===== config.mk =====
export PLATFORM = ihp-sg13g2
export DESIGN_NAME = dsp_frame_scheduler_flat
export DESIGN_NICKNAME = d
export VERILOG_FILES = /design/src/rtl/dsp_frame_scheduler_if.sv /design/src/rtl/dsp_frame_scheduler.sv /design/src/flat_wrapper.sv
export SDC_FILE = /design/constraint.sdc
export NUM_CORES = 1
export LEC_CHECK = 0
export BUFFER_PORTS_ARGS = -buffer_cell sg13g2_buf_4
export CAP_MARGIN = 20
export CORE_AREA = 18 18 429 432
export DETAILED_ROUTE_END_ITERATION = 10
export DIE_AREA = 0 0 447 450
export GPL_TIMING_DRIVEN = 0
export PLACE_DENSITY = 0.53
export SYNTH_ARGS = -nofsm -noshare
export SYNTH_HDL_FRONTEND = slang
export SYNTH_SLANG_ARGS = --single-unit

===== constraint.sdc =====
create_clock -name clk_i -period 3.6 [get_ports clk_i]
set_input_delay 0.54 -clock clk_i [delete_from_list [all_inputs] [get_ports clk_i]]
set_output_delay 0.54 -clock clk_i [all_outputs]
set_load 0.02 [all_outputs]

===== src/rtl/dsp_frame_scheduler_if.sv =====
// Frame-scheduler bus: capture side, DSPCore handshake, result side and status.
// The scheduler takes the slave view; the surrounding system takes the master view.
interface dsp_frame_scheduler_if #(
    parameter int unsigned NumCh = 8,
    parameter int unsigned Width = 24,
    parameter int unsigned OvrW  = 16
);
    localparam int unsigned BusW = NumCh * Width;

    logic            in_valid;
    logic [BusW-1:0] in_audio;
    logic            dsp_start;
    logic [BusW-1:0] dsp_inputs;
    logic            dsp_done;
    logic [BusW-1:0] dsp_outputs;
    logic [BusW-1:0] out_audio;
    logic            out_valid;
    logic            busy;
    logic            clear_status;
    logic [OvrW-1:0] overrun_count;
    logic            timeout_flag;

    modport slave (
        input  in_valid,
        input  in_audio,
        input  dsp_done,
        input  dsp_outputs,
        input  clear_status,
        output dsp_start,
        output dsp_inputs,
        output out_audio,
        output out_valid,
        output busy,
        output overrun_count,
        output timeout_flag
    );

    modport master (
        output in_valid,
        output in_audio,
        output dsp_done,
        output dsp_outputs,
        output clear_status,
        input  dsp_start,
        input  dsp_inputs,
        input  out_audio,
        input  out_valid,
        input  busy,
        input  overrun_count,
        input  timeout_flag
    );
endinterface


===== src/rtl/dsp_frame_scheduler.sv =====
// Runs DSPCore once per ADAT frame: snapshots input, pulses start, waits for done
// under a watchdog, and holds the result bus. One-deep pending slot, overrun/timeout status.
module dsp_frame_scheduler #(
    parameter int unsigned NumCh   = 8,
    parameter int unsigned Width   = 24,
    parameter int unsigned Timeout = 2000,
    parameter int unsigned OvrW    = 16
) (
    input logic                  clk_i,
    input logic                  reset_ni,
    dsp_frame_scheduler_if.slave bus
);
    localparam int unsigned BusW = NumCh * Width;
    localparam int unsigned WdW  = $clog2(Timeout + 1);

    typedef enum logic [1:0] {
        StIdle,
        StLaunch,
        StRun
    } state_e;

    state_e          state_q, state_d;
    logic [BusW-1:0] dsp_inputs_q, dsp_inputs_d;
    logic [BusW-1:0] pend_buf_q, pend_buf_d;
    logic            pending_q, pending_d;
    logic [BusW-1:0] out_audio_q, out_audio_d;
    logic            out_valid_q, out_valid_d;
    logic            dsp_start_q, dsp_start_d;
    logic [WdW-1:0]  watchdog_q, watchdog_d;
    logic [OvrW-1:0] overrun_q, overrun_d;
    logic            timeout_q, timeout_d;
    logic            drop;

    always_comb begin
        state_d      = state_q;
        dsp_inputs_d = dsp_inputs_q;
        pend_buf_d   = pend_buf_q;
        pending_d    = pending_q;
        out_audio_d  = out_audio_q;
        out_valid_d  = 1'b0;
        dsp_start_d  = 1'b0;
        watchdog_d   = watchdog_q;
        overrun_d    = bus.clear_status ? '0 : overrun_q;
        timeout_d    = bus.clear_status ? 1'b0 : timeout_q;
        drop         = 1'b0;

        unique case (state_q)
            StIdle: begin
                if (pending_q) begin
                    // Older frame goes first; a coincident new frame refills the slot.
                    dsp_inputs_d = pend_buf_q;
                    pending_d    = 1'b0;
                    state_d      = StLaunch;
                    if (bus.in_valid) begin
                        pend_buf_d = bus.in_audio;
                        pending_d  = 1'b1;
                    end
                end else if (bus.in_valid) begin
                    dsp_inputs_d = bus.in_audio;
                    state_d      = StLaunch;
                end
            end
            StLaunch: begin
                dsp_start_d = 1'b1;
                watchdog_d  = WdW'(Timeout);
                state_d     = StRun;
            end
            StRun: begin
                if (bus.dsp_done) begin
                    out_audio_d = bus.dsp_outputs;
                    out_valid_d = 1'b1;
                    state_d     = StIdle;
                end else if (watchdog_q == WdW'(1)) begin
                    out_audio_d = '0;
                    out_valid_d = 1'b1;
                    timeout_d   = 1'b1;
                    watchdog_d  = '0;
                    state_d     = StIdle;
                end else begin
                    watchdog_d = watchdog_q - WdW'(1);
                end
            end
            default: state_d = StIdle;
        endcase

        if (state_q != StIdle && bus.in_valid) begin
            if (!pending_q) begin
                pend_buf_d = bus.in_audio;
                pending_d  = 1'b1;
            end else begin
                drop = 1'b1;
            end
        end

        if (drop && overrun_d != '1) begin
            overrun_d = overrun_d + OvrW'(1);
        end
    end

    always_ff @(posedge clk_i) begin
        if (!reset_ni) begin
            state_q      <= StIdle;
            dsp_inputs_q <= '0;
            pend_buf_q   <= '0;
            pending_q    <= 1'b0;
            out_audio_q  <= '0;
            out_valid_q  <= 1'b0;
            dsp_start_q  <= 1'b0;
            watchdog_q   <= '0;
            overrun_q    <= '0;
            timeout_q    <= 1'b0;
        end else begin
            state_q      <= state_d;
            dsp_inputs_q <= dsp_inputs_d;
            pend_buf_q   <= pend_buf_d;
            pending_q    <= pending_d;
            out_audio_q  <= out_audio_d;
            out_valid_q  <= out_valid_d;
            dsp_start_q  <= dsp_start_d;
            watchdog_q   <= watchdog_d;
            overrun_q    <= overrun_d;
            timeout_q    <= timeout_d;
        end
    end

    assign bus.dsp_start     = dsp_start_q;
    assign bus.dsp_inputs    = dsp_inputs_q;
    assign bus.out_audio     = out_audio_q;
    assign bus.out_valid     = out_valid_q;
    assign bus.busy          = (state_q != StIdle);
    assign bus.overrun_count = overrun_q;
    assign bus.timeout_flag  = timeout_q;

endmodule


===== src/flat_wrapper.sv =====
// flat-port wrapper written by rule: the top's interface ports become plain ports
module dsp_frame_scheduler_flat 
#(
    parameter int unsigned NumCh   = 8,
    parameter int unsigned Width   = 24,
    parameter int unsigned Timeout = 2000,
    parameter int unsigned OvrW    = 16
)
  (clk_i, reset_ni, bus_in_valid, bus_in_audio, bus_dsp_done, bus_dsp_outputs, bus_clear_status, bus_dsp_start, bus_dsp_inputs, bus_out_audio, bus_out_valid, bus_busy, bus_overrun_count, bus_timeout_flag);
  dsp_frame_scheduler_if #(.NumCh(NumCh), .Width(Width), .OvrW(OvrW)) bus_i ();
  input logic clk_i;
  input logic reset_ni;
  input wire logic [$bits(bus_i.in_valid)-1:0] bus_in_valid;
  input wire logic [$bits(bus_i.in_audio)-1:0] bus_in_audio;
  input wire logic [$bits(bus_i.dsp_done)-1:0] bus_dsp_done;
  input wire logic [$bits(bus_i.dsp_outputs)-1:0] bus_dsp_outputs;
  input wire logic [$bits(bus_i.clear_status)-1:0] bus_clear_status;
  output wire logic [$bits(bus_i.dsp_start)-1:0] bus_dsp_start;
  output wire logic [$bits(bus_i.dsp_inputs)-1:0] bus_dsp_inputs;
  output wire logic [$bits(bus_i.out_audio)-1:0] bus_out_audio;
  output wire logic [$bits(bus_i.out_valid)-1:0] bus_out_valid;
  output wire logic [$bits(bus_i.busy)-1:0] bus_busy;
  output wire logic [$bits(bus_i.overrun_count)-1:0] bus_overrun_count;
  output wire logic [$bits(bus_i.timeout_flag)-1:0] bus_timeout_flag;
  assign bus_i.in_valid = bus_in_valid;
  assign bus_i.in_audio = bus_in_audio;
  assign bus_i.dsp_done = bus_dsp_done;
  assign bus_i.dsp_outputs = bus_dsp_outputs;
  assign bus_i.clear_status = bus_clear_status;
  assign bus_dsp_start = bus_i.dsp_start;
  assign bus_dsp_inputs = bus_i.dsp_inputs;
  assign bus_out_audio = bus_i.out_audio;
  assign bus_out_valid = bus_i.out_valid;
  assign bus_busy = bus_i.busy;
  assign bus_overrun_count = bus_i.overrun_count;
  assign bus_timeout_flag = bus_i.timeout_flag;
  dsp_frame_scheduler #(.NumCh(NumCh), .Width(Width), .Timeout(Timeout), .OvrW(OvrW)) u_core (.clk_i(clk_i), .reset_ni(reset_ni), .bus(bus_i));
endmodule

==> results.ini, run 1 <==
[worst_setup_path]
worst-endpoint-arrival_ns=1.74
cpMaxStageDelayCell=sg13g2_buf_1
cp_data_required_time_ns=3.06
critPathMaxStageDelay_ns=0.26
startpoint_type=flop
critical-path-top-delay-family=buffers and inverters
crit_chain=buf_4 -> buf_1 -> or2_1 -> buf_4 -> buf_2 -> buf_1 -> buf_1 -> buf_4
endpoint_kind=output pin
timing.critical_path.buf_inv=7
critPathMaxFanout=8
critPathKind=reg2out

[floorplanning]
rows=109
top_level_ports=793
core_mm2=0.169
dieHeight_um=450
initial_utilization_pct=30.7
n_tap_cell=0
die_area_mm2=0.201
fp.dieW_um=447

[placed_design]
dp.cells=4120
pre_cts_setup_slack_ns=1.16
numPortBuffers=789
dp_hpwl_mm=122
finalWeightedCongestion=0.579

[layout]
antenna_cells_inserted=0
drive_gt1_share_pct=24.0
syn_to_final_growth_pct=41.8
layout.cells.non_filler=4220
leading_cell_types_in_the_layout_fill_and_taps_excluded=sg13g2_buf_4 (802), sg13g2_dfrbpq_1 (609), sg13g2_tiehi (609), sg13g2_and2_1 (396), sg13g2_mux2_1 (391)
most_frequent_standard_cell_in_the_layout_excluding_fill_and_tap_cells=sg13g2_buf_4
layout.nets=4606

[sta]
max_freq_ghz=0.438
finalHoldWorstSlack_ns=0.308
part_of_the_cycle_the_worst_path_needs_pct=63.4
final-setup-viol-count=0
rsz0062_at_grt=false
slew_headroom_pct=81.7
drv_fanout=1
tightest_slew_ns=0.458
finalClockSkew_ns=0.0284
final.setup.tns_ns=0
finalMaxSlewViolations=0
finalHoldViolations=0
fin_crit_ns=2.28
setup_ws_ns=1.32

[detailed_routing]
drtPass1Iterations=4
routed-via-count=22100
drt-wirelength-per-cell_um=35.1
detail_route.drc_violations=0
detail_route.vias_per_cell=5.25
dr.first_iter.drc_count=948
wirelength_mm=148
antenna_left=0

[cts]
cts_root_buffer=sg13g2_buf_16
worstSkewPairLatency_ns=0.35
clkSlewWorstSetupHoldPaths_ns=0.03
clock_path_buffers=3
number_of_buffers_inserted_to_repair_setup_after_cts=0
cts_repair_resize_count=0
cts_hold_buf=0
cts-buffers-inserted=94
htreeDepth=4
clock_tree_sinks=609
cts_tree=built

[worst_hold_path]
holdCritPathClass=reg2reg

[grt]
globalRouteOverflowTotal=0
track_usage_pct=9.35
number_of_global_route_vias_before_repair=24400
largest_net_degree_at_the_start_of_global_routing=17
grt_pass1_wl_mm=207
grt_antenna_before_repair=1

[yosys]
syn-instance-count=2530
mappedNetlistArea_mm2=0.0519
ys_ff_latch=609
seq_area_frac_synth_pct=57.5
post_synth_num_cell_types=35
synth_ff_type=sg13g2_dfrbpq_1
synth.yosys.warnings=1
syn-mean-instance-area_um2=20.5

[pwr]
power.static_leakage_nw=6490
power.density_mw_per_mm2=248
worst_ir_drop_vdd_mv=4.25

[status]
status=finished, violations left
failed_checks=max-fanout violations

[job]
number_of_violations_of_the_max_capacitance_limit=0

==> state kept, by name (all words and copies together), names as in the netlist <==
register and flops:
u_core.bus.overrun_count 16, u_core.pending_q 1, u_core.bus.dsp_inputs 192, u_core.bus.out_valid 1
u_core.pend_buf_q 192, u_core.watchdog_q 11, u_core.bus.timeout_flag 1, u_core.state_q 2
u_core.bus.out_audio 192, u_core.bus.dsp_start 1
==> layout make-up <==
| type | instances | area (µm²) |
|---|---|---|
| Fill cell | 10200 | 95500 |
| Sequential cell | 609 | 29800 |
| Multi-Input combinational cell | 1694 | 19400 |
| Timing Repair Buffer | 983 | 12900 |
| Clock buffer | 98 | 4450 |
| Tie cell | 609 | 4420 |
| Buffer | 217 | 2630 |
| Inverter | 9 | 50.8 |
| Clock inverter | 1 | 5.44 |
==> path summary, 6_finish.rpt <==
check                           start                        to  slack (ns)  depth (start not counted)
max                 u_core.state_q[1]                  bus_busy        1.32                          8
min          u_core.bus.out_audio[25]  u_core.bus.out_audio[25]        0.31                          1
max reg2reg         u_core.state_q[1]    u_core.pend_buf_q[183]        1.34                         13
min reg2reg  u_core.bus.out_audio[25]  u_core.bus.out_audio[25]        0.31                          1
==> where the power goes <==
group / total [mW] / internal [mW] / switching, mW
Combinational: 2.26 / 1.17 / 1.09
Sequential: 9.91 / 9.75 / 0.158
Clock: 6.12 / 3.95 / 2.16
Total: 18.3 / 14.9 / 3.40
==> synthesized netlist by cell type (7+ instances only) <==
cell type / instances / area share (%)
sg13g2_mux2_1: 391 / 14
sg13g2_inv_1: 8 / 0.084
sg13g2_nor3_1: 389 / 6.8
sg13g2_o21ai_1: 11 / 0.19
sg13g2_nand4_1: 7 / 0.15
sg13g2_buf_4: 13 / 0.36
sg13g2_nand2b_1: 9 / 0.16
sg13g2_buf_2: 50 / 0.87
sg13g2_dfrbpq_1: 609 / 57
sg13g2_a21oi_1: 26 / 0.45
sg13g2_a21o_1: 192 / 4.7
sg13g2_buf_8: 44 / 2.0
sg13g2_nor2b_1: 7 / 0.12
sg13g2_buf_1: 106 / 1.5
sg13g2_nand3_1: 8 / 0.14
sg13g2_nand2_1: 14 / 0.20
sg13g2_and2_1: 396 / 6.9
sg13g2_nor2_1: 209 / 2.9
==> layer usage <==
layer / global-route usage, % / wire length [µm] / up-vias
Metal2: 22.2 / 78600 / 10100
Metal1: - / - / 11900
Metal4: 0.0104 / 1240 / 0
Metal3: 15.8 / 68200 / 153
Metal5: 0 / 0 / -
==> metrics by stage <==
stage / cell area (µm²) / utilization [%] / total power [mW]
after floorplan: 56300 / - / 11.2
after global placement: 67800 / 40.1 / 12.2
after detailed placement: 69200 / 40.9 / 12.3
after CTS: 73600 / 43.5 / 18.4
after global routing: 73600 / 43.5 / 18.9
final: 73600 / 43.5 / 18.3
==> worst reg2reg max path, stage delays in order, from the launching register on <==
cell	delay, ns
sg13g2_dfrbpq_1	0.17
sg13g2_buf_4	0.08
sg13g2_buf_1	0.15
sg13g2_or2_1	0.12
sg13g2_buf_4	0.13
sg13g2_xnor2_1	0.08
sg13g2_nand2_1	0.05
sg13g2_buf_4	0.13
sg13g2_buf_8	0.10
sg13g2_buf_1	0.37
sg13g2_buf_8	0.19
sg13g2_buf_1	0.25
sg13g2_mux2_1	0.22
sg13g2_and2_1	0.08
==> logic make-up (layout without fill, tap and decap cells) <==
family,Yosys count,after routing,share of synthesized area [%]
AO/OA/AOI/OAI,230,230,5.36
XOR/XNOR,6,6,0.168
buffers and inverters,226,1308,5.17
flip-flops,609,609,57.5
multiplexers,391,391,13.7
other,1,609,0.0140
AND/OR/NAND/NOR,1067,1067,18.2
Note: power is estimated with default switching activity, not from simulation.
==> run 2: changes to the inputs <==
clock period = 2.4 ns   (was 3.6 ns; I/O delays follow)
==> run 2 against run 1 <==
  * The run still ends with max-fanout violations unresolved
  * Register-to-register slack got worse by 1.0 ns
  * Largest cell class unchanged
  * Sequential share of layout area barely moved
  * Flip-flop and latch count unchanged
  * Wire length is essentially flat
  * Die area unchanged
  * Clock power is 50% higher
  * Combinational power grew 50%
  * Clock-buffer cell count unchanged
  * First-iteration DRC count rose by 0.95%
  * Total power increased by 50%
  * Global-route usage is the same
  * Design area is essentially flat
==> results.ini, run 2 (synthesized netlist as in run 1, its figures left out) <==
[status]
status=finished, violations left  ; unchanged
failed_checks=max-fanout violations  ; unchanged

[worst_setup_path]
critPathMaxStageDelay_ns=0.24  ; was 0.26 ns
crit_chain=buf_4 -> buf_1 -> or2_1 -> buf_4 -> xnor2_1 -> nand2_1 -> buf_4 -> buf_8 -> buf_2 -> buf_8 -> buf_1 -> mux2_1 -> and2_1  ; was buf_4 -> buf_1 -> or2_1 -> buf_4 -> buf_2 -> buf_1 -> buf_1 -> buf_4
worst-endpoint-arrival_ns=2.28  ; was 1.74 ns
critPathMaxFanout=8  ; unchanged
cpMaxStageDelayCell=sg13g2_buf_1  ; unchanged
timing.critical_path.buf_inv=8  ; was 7
critical-path-top-delay-family=buffers and inverters  ; unchanged
startpoint_type=flop  ; unchanged
critPathMostFrequentCell=sg13g2_buf_4
cp_data_required_time_ns=2.61  ; was 3.06 ns
endpoint_kind=flop  ; was output pin
critPathKind=reg2reg  ; was reg2out

[sta]
rsz0062_at_grt=false  ; unchanged
finalClockSkew_ns=0.0285  ; was 0.0284 ns
final-setup-viol-count=0  ; unchanged
finalHoldViolations=0  ; unchanged
fin_crit_ns=2.07
slew_headroom_pct=81.7  ; about the same
drv_fanout=1  ; unchanged
part_of_the_cycle_the_worst_path_needs_pct=86.4
tightest_slew_ns=0.458  ; about the same
max_freq_ghz=0.482
finalMaxSlewViolations=0  ; unchanged
final.setup.tns_ns=0  ; unchanged

[cts]
cts_tree=built  ; unchanged
clock_path_buffers=3  ; unchanged
htreeDepth=4  ; unchanged
cts_repair_resize_count=0  ; unchanged
worstSkewPairLatency_ns=0.35  ; about the same
cts-buffers-inserted=94  ; unchanged
cts_hold_buf=0  ; unchanged
number_of_buffers_inserted_to_repair_setup_after_cts=0  ; unchanged
cts_root_buffer=sg13g2_buf_16  ; unchanged
clkSlewWorstSetupHoldPaths_ns=0.03  ; about the same
clock_tree_sinks=609  ; unchanged

[grt]
largest_net_degree_at_the_start_of_global_routing=17  ; unchanged
globalRouteOverflowTotal=0  ; unchanged
grt_pass1_wl_mm=207  ; unchanged
number_of_global_route_vias_before_repair=24400  ; unchanged
grt_antenna_before_repair=1  ; unchanged
track_usage_pct=9.35  ; unchanged

[layout]
antenna_cells_inserted=0  ; unchanged
drive_gt1_share_pct=24.0  ; about the same
layout.nets=4606  ; unchanged
final_util_pct=43.6  ; was 43.5%
multiInputGateArea_mm2=0.0194  ; unchanged
fillCellCount=10200  ; about the same
leading_cell_types_in_the_layout_fill_and_taps_excluded=sg13g2_buf_4 (802), sg13g2_dfrbpq_1 (609), sg13g2_tiehi (609), sg13g2_and2_1 (396), sg13g2_mux2_1 (391)  ; unchanged
most_frequent_standard_cell_in_the_layout_excluding_fill_and_tap_cells=sg13g2_buf_4  ; unchanged
syn_to_final_growth_pct=41.9  ; was 41.8%
layout.area.seq_mm2=0.0298  ; unchanged

[pwr]
power.density_mw_per_mm2=372  ; was 248 mW/mm²
pwr-share-comb_pct=12.3  ; was 12.4%
switching_power_mw=5.10  ; was 3.40 mW
pwr-share-clk_pct=33.4  ; was 33.5%
switching_share_pct=18.6  ; about the same
power.static_leakage_nw=6490  ; about the same
power_frac_seq_pct=54.2  ; about the same
intPower_mw=22.3  ; was 14.9 mW
worst_ir_drop_vdd_mv=6.37  ; was 4.25 mV

[floorplanning]
rows=109  ; unchanged
top_level_ports=793  ; unchanged
initial_utilization_pct=30.7  ; unchanged
core_mm2=0.169  ; unchanged
n_tap_cell=0  ; unchanged
fp.dieW_um=447  ; unchanged
die_area_mm2=0.201  ; unchanged
dieHeight_um=450  ; unchanged

[detailed_routing]
routed-via-count=22100  ; about the same
antenna_left=0  ; unchanged
detail_route.drc_violations=0  ; unchanged
metal4RoutedLength_mm=1.33  ; was 1.24 mm
drtPass1Iterations=4  ; unchanged
wirelength_mm=148  ; about the same
maxUsedRoutingLayer=Metal4  ; unchanged
metal2_layer_wirelength_in_the_final_routing_mm=78.5  ; was 78.6 mm
detail_route.vias_per_cell=5.25  ; about the same
drt-wirelength-per-cell_um=35.1  ; about the same
route.metal3.wl_mm=68.1  ; was 68.2 mm
dr.first_iter.drc_count=957  ; was 948

[worst_hold_path]
holdCritPathClass=in2reg  ; was reg2reg

[placed_design]
finalWeightedCongestion=0.579  ; unchanged
dp_hpwl_mm=122  ; unchanged
numPortBuffers=789  ; unchanged

[job]
number_of_violations_of_the_max_capacitance_limit=0  ; unchanged

[run 2: cell types whose count changed in the layout (fill, tap and decap cells not counted)]
cell	delta
sg13g2_buf_1	-2
sg13g2_buf_2	+2
[run 2: stage by stage]
step / hold slack [ns] / std cells / cell area [µm²] / power, mW / worst slack (ns)
3_3_place_gp: 0.301 / 3927 / 67800 / 18.3 / 0.600
6_report: 0.226 / 4220 / 73600 / 27.4 / 0.326
4_1_cts: 0.143 / 4219 / 73600 / 27.6 / 0.0413
2_1_floorplan: 0.302 / 3138 / 56300 / 16.8 / 1.06
3_5_place_dp: 0.304 / 4120 / 69200 / 18.4 / 0.0751
5_1_grt: 0.0622 / 4220 / 73600 / 28.4 / 0.0531
[run 2: metal layers]
metal / up-vias / GRT usage, %
Metal5: - / 0
Metal4: 0 / 0.0104
Metal3: 155 / 15.8
Metal2: 10100 / 22.2
Metal1: 11900 / -
[run 2: worst register-to-register path, stage delays in order (launching register included)]
cell and delay (ns):
sg13g2_dfrbpq_1 0.17, sg13g2_buf_4 0.08, sg13g2_buf_1 0.15, sg13g2_or2_1 0.12, sg13g2_buf_4 0.13, sg13g2_xnor2_1 0.08, sg13g2_nand2_1 0.05, sg13g2_buf_4 0.13
sg13g2_buf_8 0.10, sg13g2_buf_2 0.23, sg13g2_buf_8 0.14, sg13g2_buf_1 0.24, sg13g2_mux2_1 0.22, sg13g2_and2_1 0.08
[run 2: power by group through the flow]
stage | clock (mW) | sequential [mW] | combinational, mW
4_1_cts | 9.31 | 14.9 | 3.44
3_3_place_gp | 0 | 15.0 | 3.29
6_report | 9.17 | 14.9 | 3.39
2_1_floorplan | 0 | 15.2 | 1.63
5_1_grt | 9.73 | 14.9 | 3.71
3_5_place_dp | 0 | 15.0 | 3.42
[run 2: cell type report]
class	instances	share of cell area (%)
Clock inverter	1	0.00739
Tie cell	609	6.00
Sequential cell	609	40.5
Timing Repair Buffer	983	17.5
Multi-Input combinational cell	1694	26.3
Inverter	9	0.0690
Buffer	217	3.57
Clock buffer	98	6.04
[run 2: worst paths after layout]
check / slack (ns) / endpoint / cells after the start / startpoint
worst max register to register: 0.33 / u_core.pend_buf_q[183] / 13 / u_core.state_q[1]
worst max-delay path: 0.33 / u_core.pend_buf_q[183] / 13 / u_core.state_q[1]
worst min-delay path: 0.23 / u_core.bus.out_audio[86] / 3 / bus_dsp_outputs[86]
worst min register to register: 0.31 / u_core.bus.out_audio[25] / 1 / u_core.bus.out_audio[25]
==> run 3: changes to the inputs <==
ABC_AREA = 1   (was not set)
CORE_AREA = 18 18 414 417   (was 18 18 429 432)
CTS_CLUSTER_SIZE = 4   (was not set)
DIE_AREA = 0 0 432 435   (was 0 0 447 450)
PLACE_DENSITY = 0.54   (was 0.53)
SLEW_MARGIN = 30   (was not set)
==> run 3 against run 2 <==
  * The flow still finishes with violations (max-fanout violations)
  * Clock-buffer cell count increased by 111
  * Combinational power decreased by 15%
  * Critical path depth fell by 3
  * Flip-flop and latch count stayed put
  * Fmax increased by 2.2%
==> results.ini, run 3 <==
[yosys]
yosys.cell_count.top_type=sg13g2_dfrbpq_1  ; unchanged
mappedNetlistArea_mm2=0.0481  ; was 0.0519 mm²
synth.top_cells.by_area=sg13g2_dfrbpq_1 (62%), sg13g2_a21oi_1 (11%), sg13g2_o21ai_1 (7.5%)  ; was sg13g2_dfrbpq_1 (57%), sg13g2_mux2_1 (14%), sg13g2_and2_1 (6.9%)
seq_area_frac_synth_pct=62.0  ; was 57.5%
syn-instance-count=2756  ; was 2530
post_synth_num_cell_types=32  ; was 35
synth.yosys.warnings=1  ; unchanged
syn-mean-instance-area_um2=17.5  ; was 20.5 µm²
ys_ff_latch=609  ; unchanged
synthTopCellsByCount=sg13g2_dfrbpq_1 (609), sg13g2_a21oi_1 (597), sg13g2_nor2_1 (412)  ; was sg13g2_dfrbpq_1 (609), sg13g2_and2_1 (396), sg13g2_mux2_1 (391)
post-synth-top-area-fraction_pct=62.0  ; was 57.5%
synth_ff_type=sg13g2_dfrbpq_1  ; unchanged
yosys.area.top_type=sg13g2_dfrbpq_1  ; unchanged

[worst_setup_path]
crit_start=u_core.pending_q  ; was u_core.state_q[1]
cp_data_required_time_ns=2.66  ; was 2.61 ns
critPathMaxStageDelay_ns=0.28  ; was 0.24 ns
critPathKind=reg2reg  ; unchanged
endpoint_kind=flop  ; unchanged
rrSetupSlack_ns=0.37  ; was 0.33 ns
cpMaxStageDelayCell=sg13g2_buf_1  ; unchanged
reg2reg_to=u_core.bus.dsp_inputs[177]  ; was u_core.pend_buf_q[183]
crit_chain=buf_2 -> buf_1 -> nor2_1 -> nor2_1 -> buf_2 -> buf_4 -> buf_1 -> buf_2 -> buf_1 -> a21oi_1  ; was buf_4 -> buf_1 -> or2_1 -> buf_4 -> xnor2_1 -> nand2_1 -> buf_4 -> buf_8 -> buf_2 -> buf_8 -> buf_1 -> mux2_1 -> and2_1
worst-endpoint-arrival_ns=2.29  ; was 2.28 ns
r2r-start=u_core.pending_q  ; was u_core.state_q[1]
startpoint_type=flop  ; unchanged
critPathMaxFanout=8  ; unchanged
r2r.worst_path.cells=10  ; was 13

[status]
status=finished, violations left  ; unchanged
failed_checks=max-fanout violations  ; unchanged

[layout]
leading_cell_types_in_the_layout_fill_and_taps_excluded=sg13g2_buf_4 (814), sg13g2_dfrbpq_1 (609), sg13g2_tiehi (609), sg13g2_a21oi_1 (597), sg13g2_nor2_1 (412)  ; was sg13g2_buf_4 (802), sg13g2_dfrbpq_1 (609), sg13g2_tiehi (609), sg13g2_and2_1 (396), sg13g2_mux2_1 (391)
layout.cells.non_filler=4600  ; was 4220
layout.nets=4982  ; was 4606
antenna_cells_inserted=0  ; unchanged
syn_to_final_growth_pct=56.2  ; was 41.9%
drive_gt1_share_pct=24.8  ; was 24.0%
final_util_pct=47.9  ; was 43.6%
most_frequent_standard_cell_in_the_layout_excluding_fill_and_tap_cells=sg13g2_buf_4  ; unchanged

[cts]
worstSkewPairLatency_ns=0.40  ; was 0.35 ns
clock_path_buffers=4  ; was 3
cts-buffers-inserted=202  ; was 94
htreeDepth=5  ; was 4
cts_hold_buf=0  ; unchanged
clock_tree_sinks=609  ; unchanged
clkSlewWorstSetupHoldPaths_ns=0.02  ; was 0.03 ns
cts_repair_resize_count=0  ; unchanged
number_of_buffers_inserted_to_repair_setup_after_cts=0  ; unchanged
cts_root_buffer=sg13g2_buf_16  ; unchanged
cts_tree=built  ; unchanged

[sta]
finalClockSkew_ns=0.00901  ; was 0.0285 ns
setup_ws_ns=0.371  ; was 0.326 ns
tightest_slew_ns=0.353  ; was 0.458 ns
slew_headroom_pct=85.9  ; was 81.7%
max_freq_ghz=0.493  ; was 0.482 GHz
finalHoldViolations=0  ; unchanged
final.setup.tns_ns=0  ; unchanged
finalMaxSlewViolations=0  ; unchanged
final-setup-viol-count=0  ; unchanged
drv_fanout=1  ; unchanged
rsz0062_at_grt=false  ; unchanged
fin_crit_ns=2.03  ; was 2.07 ns
part_of_the_cycle_the_worst_path_needs_pct=84.5  ; was 86.4%

[floorplanning]
rows=105  ; was 109
initial_utilization_pct=30.7  ; about the same
core_mm2=0.157  ; was 0.169 mm²
top_level_ports=793  ; unchanged
die_area_mm2=0.188  ; was 0.201 mm²
fp.dieW_um=432  ; was 447 µm
dieHeight_um=435  ; was 450 µm
n_tap_cell=0  ; unchanged

[detailed_routing]
wirelength_mm=159  ; was 148 mm
metal2_layer_wirelength_in_the_final_routing_mm=83.4  ; was 78.5 mm
routed-via-count=25700  ; was 22.1k
detail_route.drc_violations=0  ; unchanged
route.metal3.wl_mm=71.9  ; was 68.1 mm
drtPass1Iterations=4  ; unchanged
metal4RoutedLength_mm=4.15  ; was 1.33 mm
drt-wirelength-per-cell_um=34.7  ; was 35.1 µm
dr.first_iter.drc_count=1545  ; was 957
antenna_left=0  ; unchanged
maxUsedRoutingLayer=Metal5  ; was Metal4
detail_route.vias_per_cell=5.58  ; was 5.25

[job]
number_of_violations_of_the_max_capacitance_limit=0  ; unchanged

[pwr]
finalPower_mw=35.1  ; was 27.4 mW
power.static_leakage_nw=5720  ; was 6490 nW
power.density_mw_per_mm2=467  ; was 372 mW/mm²
worst_ir_drop_vdd_mv=11.2  ; was 6.37 mV

[grt]
grt_antenna_before_repair=0  ; was 1
largest_net_degree_at_the_start_of_global_routing=17  ; unchanged
track_usage_pct=10.7  ; was 9.35%
grt_pass1_wl_mm=224  ; was 207 mm
globalRouteOverflowTotal=0  ; unchanged
number_of_global_route_vias_before_repair=26500  ; was 24.4k

[placed_design]
numPortBuffers=790  ; was 789
pre_cts_setup_slack_ns=0.236  ; was 0.0751 ns
dp_hpwl_mm=129  ; was 122 mm
finalWeightedCongestion=0.585  ; was 0.579
dp.cells=4389  ; was 4120

[worst_hold_path]
worst_hold_startpoint=bus_in_audio[25]  ; was bus_dsp_outputs[86]
hold_depth=3  ; unchanged
holdCritPathClass=in2reg  ; unchanged
hold_crit_endpoint=u_core.pend_buf_q[25]  ; was u_core.bus.out_audio[86]

==> run 3: changes by cell type after synthesis, moves of 192 or more <==
cell            before  now
sg13g2_a22oi_1       1  193
sg13g2_o21ai_1      11  396
sg13g2_a21oi_1      26  597
sg13g2_mux2_1      391    0
sg13g2_nor3_1      389   18
sg13g2_and2_1      396    2
sg13g2_nor2_1      209  412
sg13g2_inv_1         8  216
==> run 3: cell type report <==
type	count	area, µm²
tie cells	609	4420
repair buffers	1025	13200
fillers	9094	81800
plain buffers	247	2200
clock buffers	209	9480
inverters	220	1230
clock inverters	2	12.7
flip-flops and latches	609	29800
multi-input cells	1679	14900
==> run 3: per-stage QoR <==
stage               hold slack [ns]  area (µm²)
floorplan                     0.281       52600
global placement              0.303       64000
detailed placement            0.301       65700
CTS                          0.0349       75200
global route                 0.0345       75200
finish                        0.138       75200
==> run 3: power breakdown <==
group	total, mW	switching (mW)	internal, mW
Clock	17.2	4.60	12.6
Sequential	15.0	0.281	14.7
Combinational	2.87	1.67	1.20
Total	35.1	6.55	28.6
==> run 3: routing by layer <==
layer | vias up | global-route usage (%)
Metal4 | 2 | 0.129
Metal1 | 13000 | -
Metal3 | 556 | 17.6
Metal2 | 12100 | 26.0
Metal5 | - | 0
==> run 3: worst max path at each step <==
stage | endpoint | slack [ns] | cells after the start
floorplan | u_core.bus.overrun_count[15] | 1.06 | 8
global placement | u_core.bus.out_audio[64] | 0.68 | 6
detailed placement | u_core.bus.dsp_inputs[180] | 0.24 | 11
CTS | u_core.bus.dsp_inputs[190] | 0.20 | 11
global route | u_core.bus.dsp_inputs[165] | 0.02 | 11
finish | u_core.bus.dsp_inputs[177] | 0.37 | 10
==> run 3: logic make-up (layout without fill, tap and decap cells) <==
kind of cell	Yosys count	count (layout)	share of synthesized area, %
DFF	609	609	62.0
AOI/OAI and AO/OA	1188	1188	23.1
and+or+nand+nor	489	489	7.70
xor gates and xnor gates	2	2	0.0603
other	1	609	0.0151
buffers and inverters	467	1703	7.13
==> run 3: critical path, delay by kind of cell (launching register included) <==
family	cells	cell delay (ns)
and+or+nand+nor	2	0.27
AOI/OAI and AO/OA	1	0.11
buffers and inverters	7	1.35
DFF	1	0.17
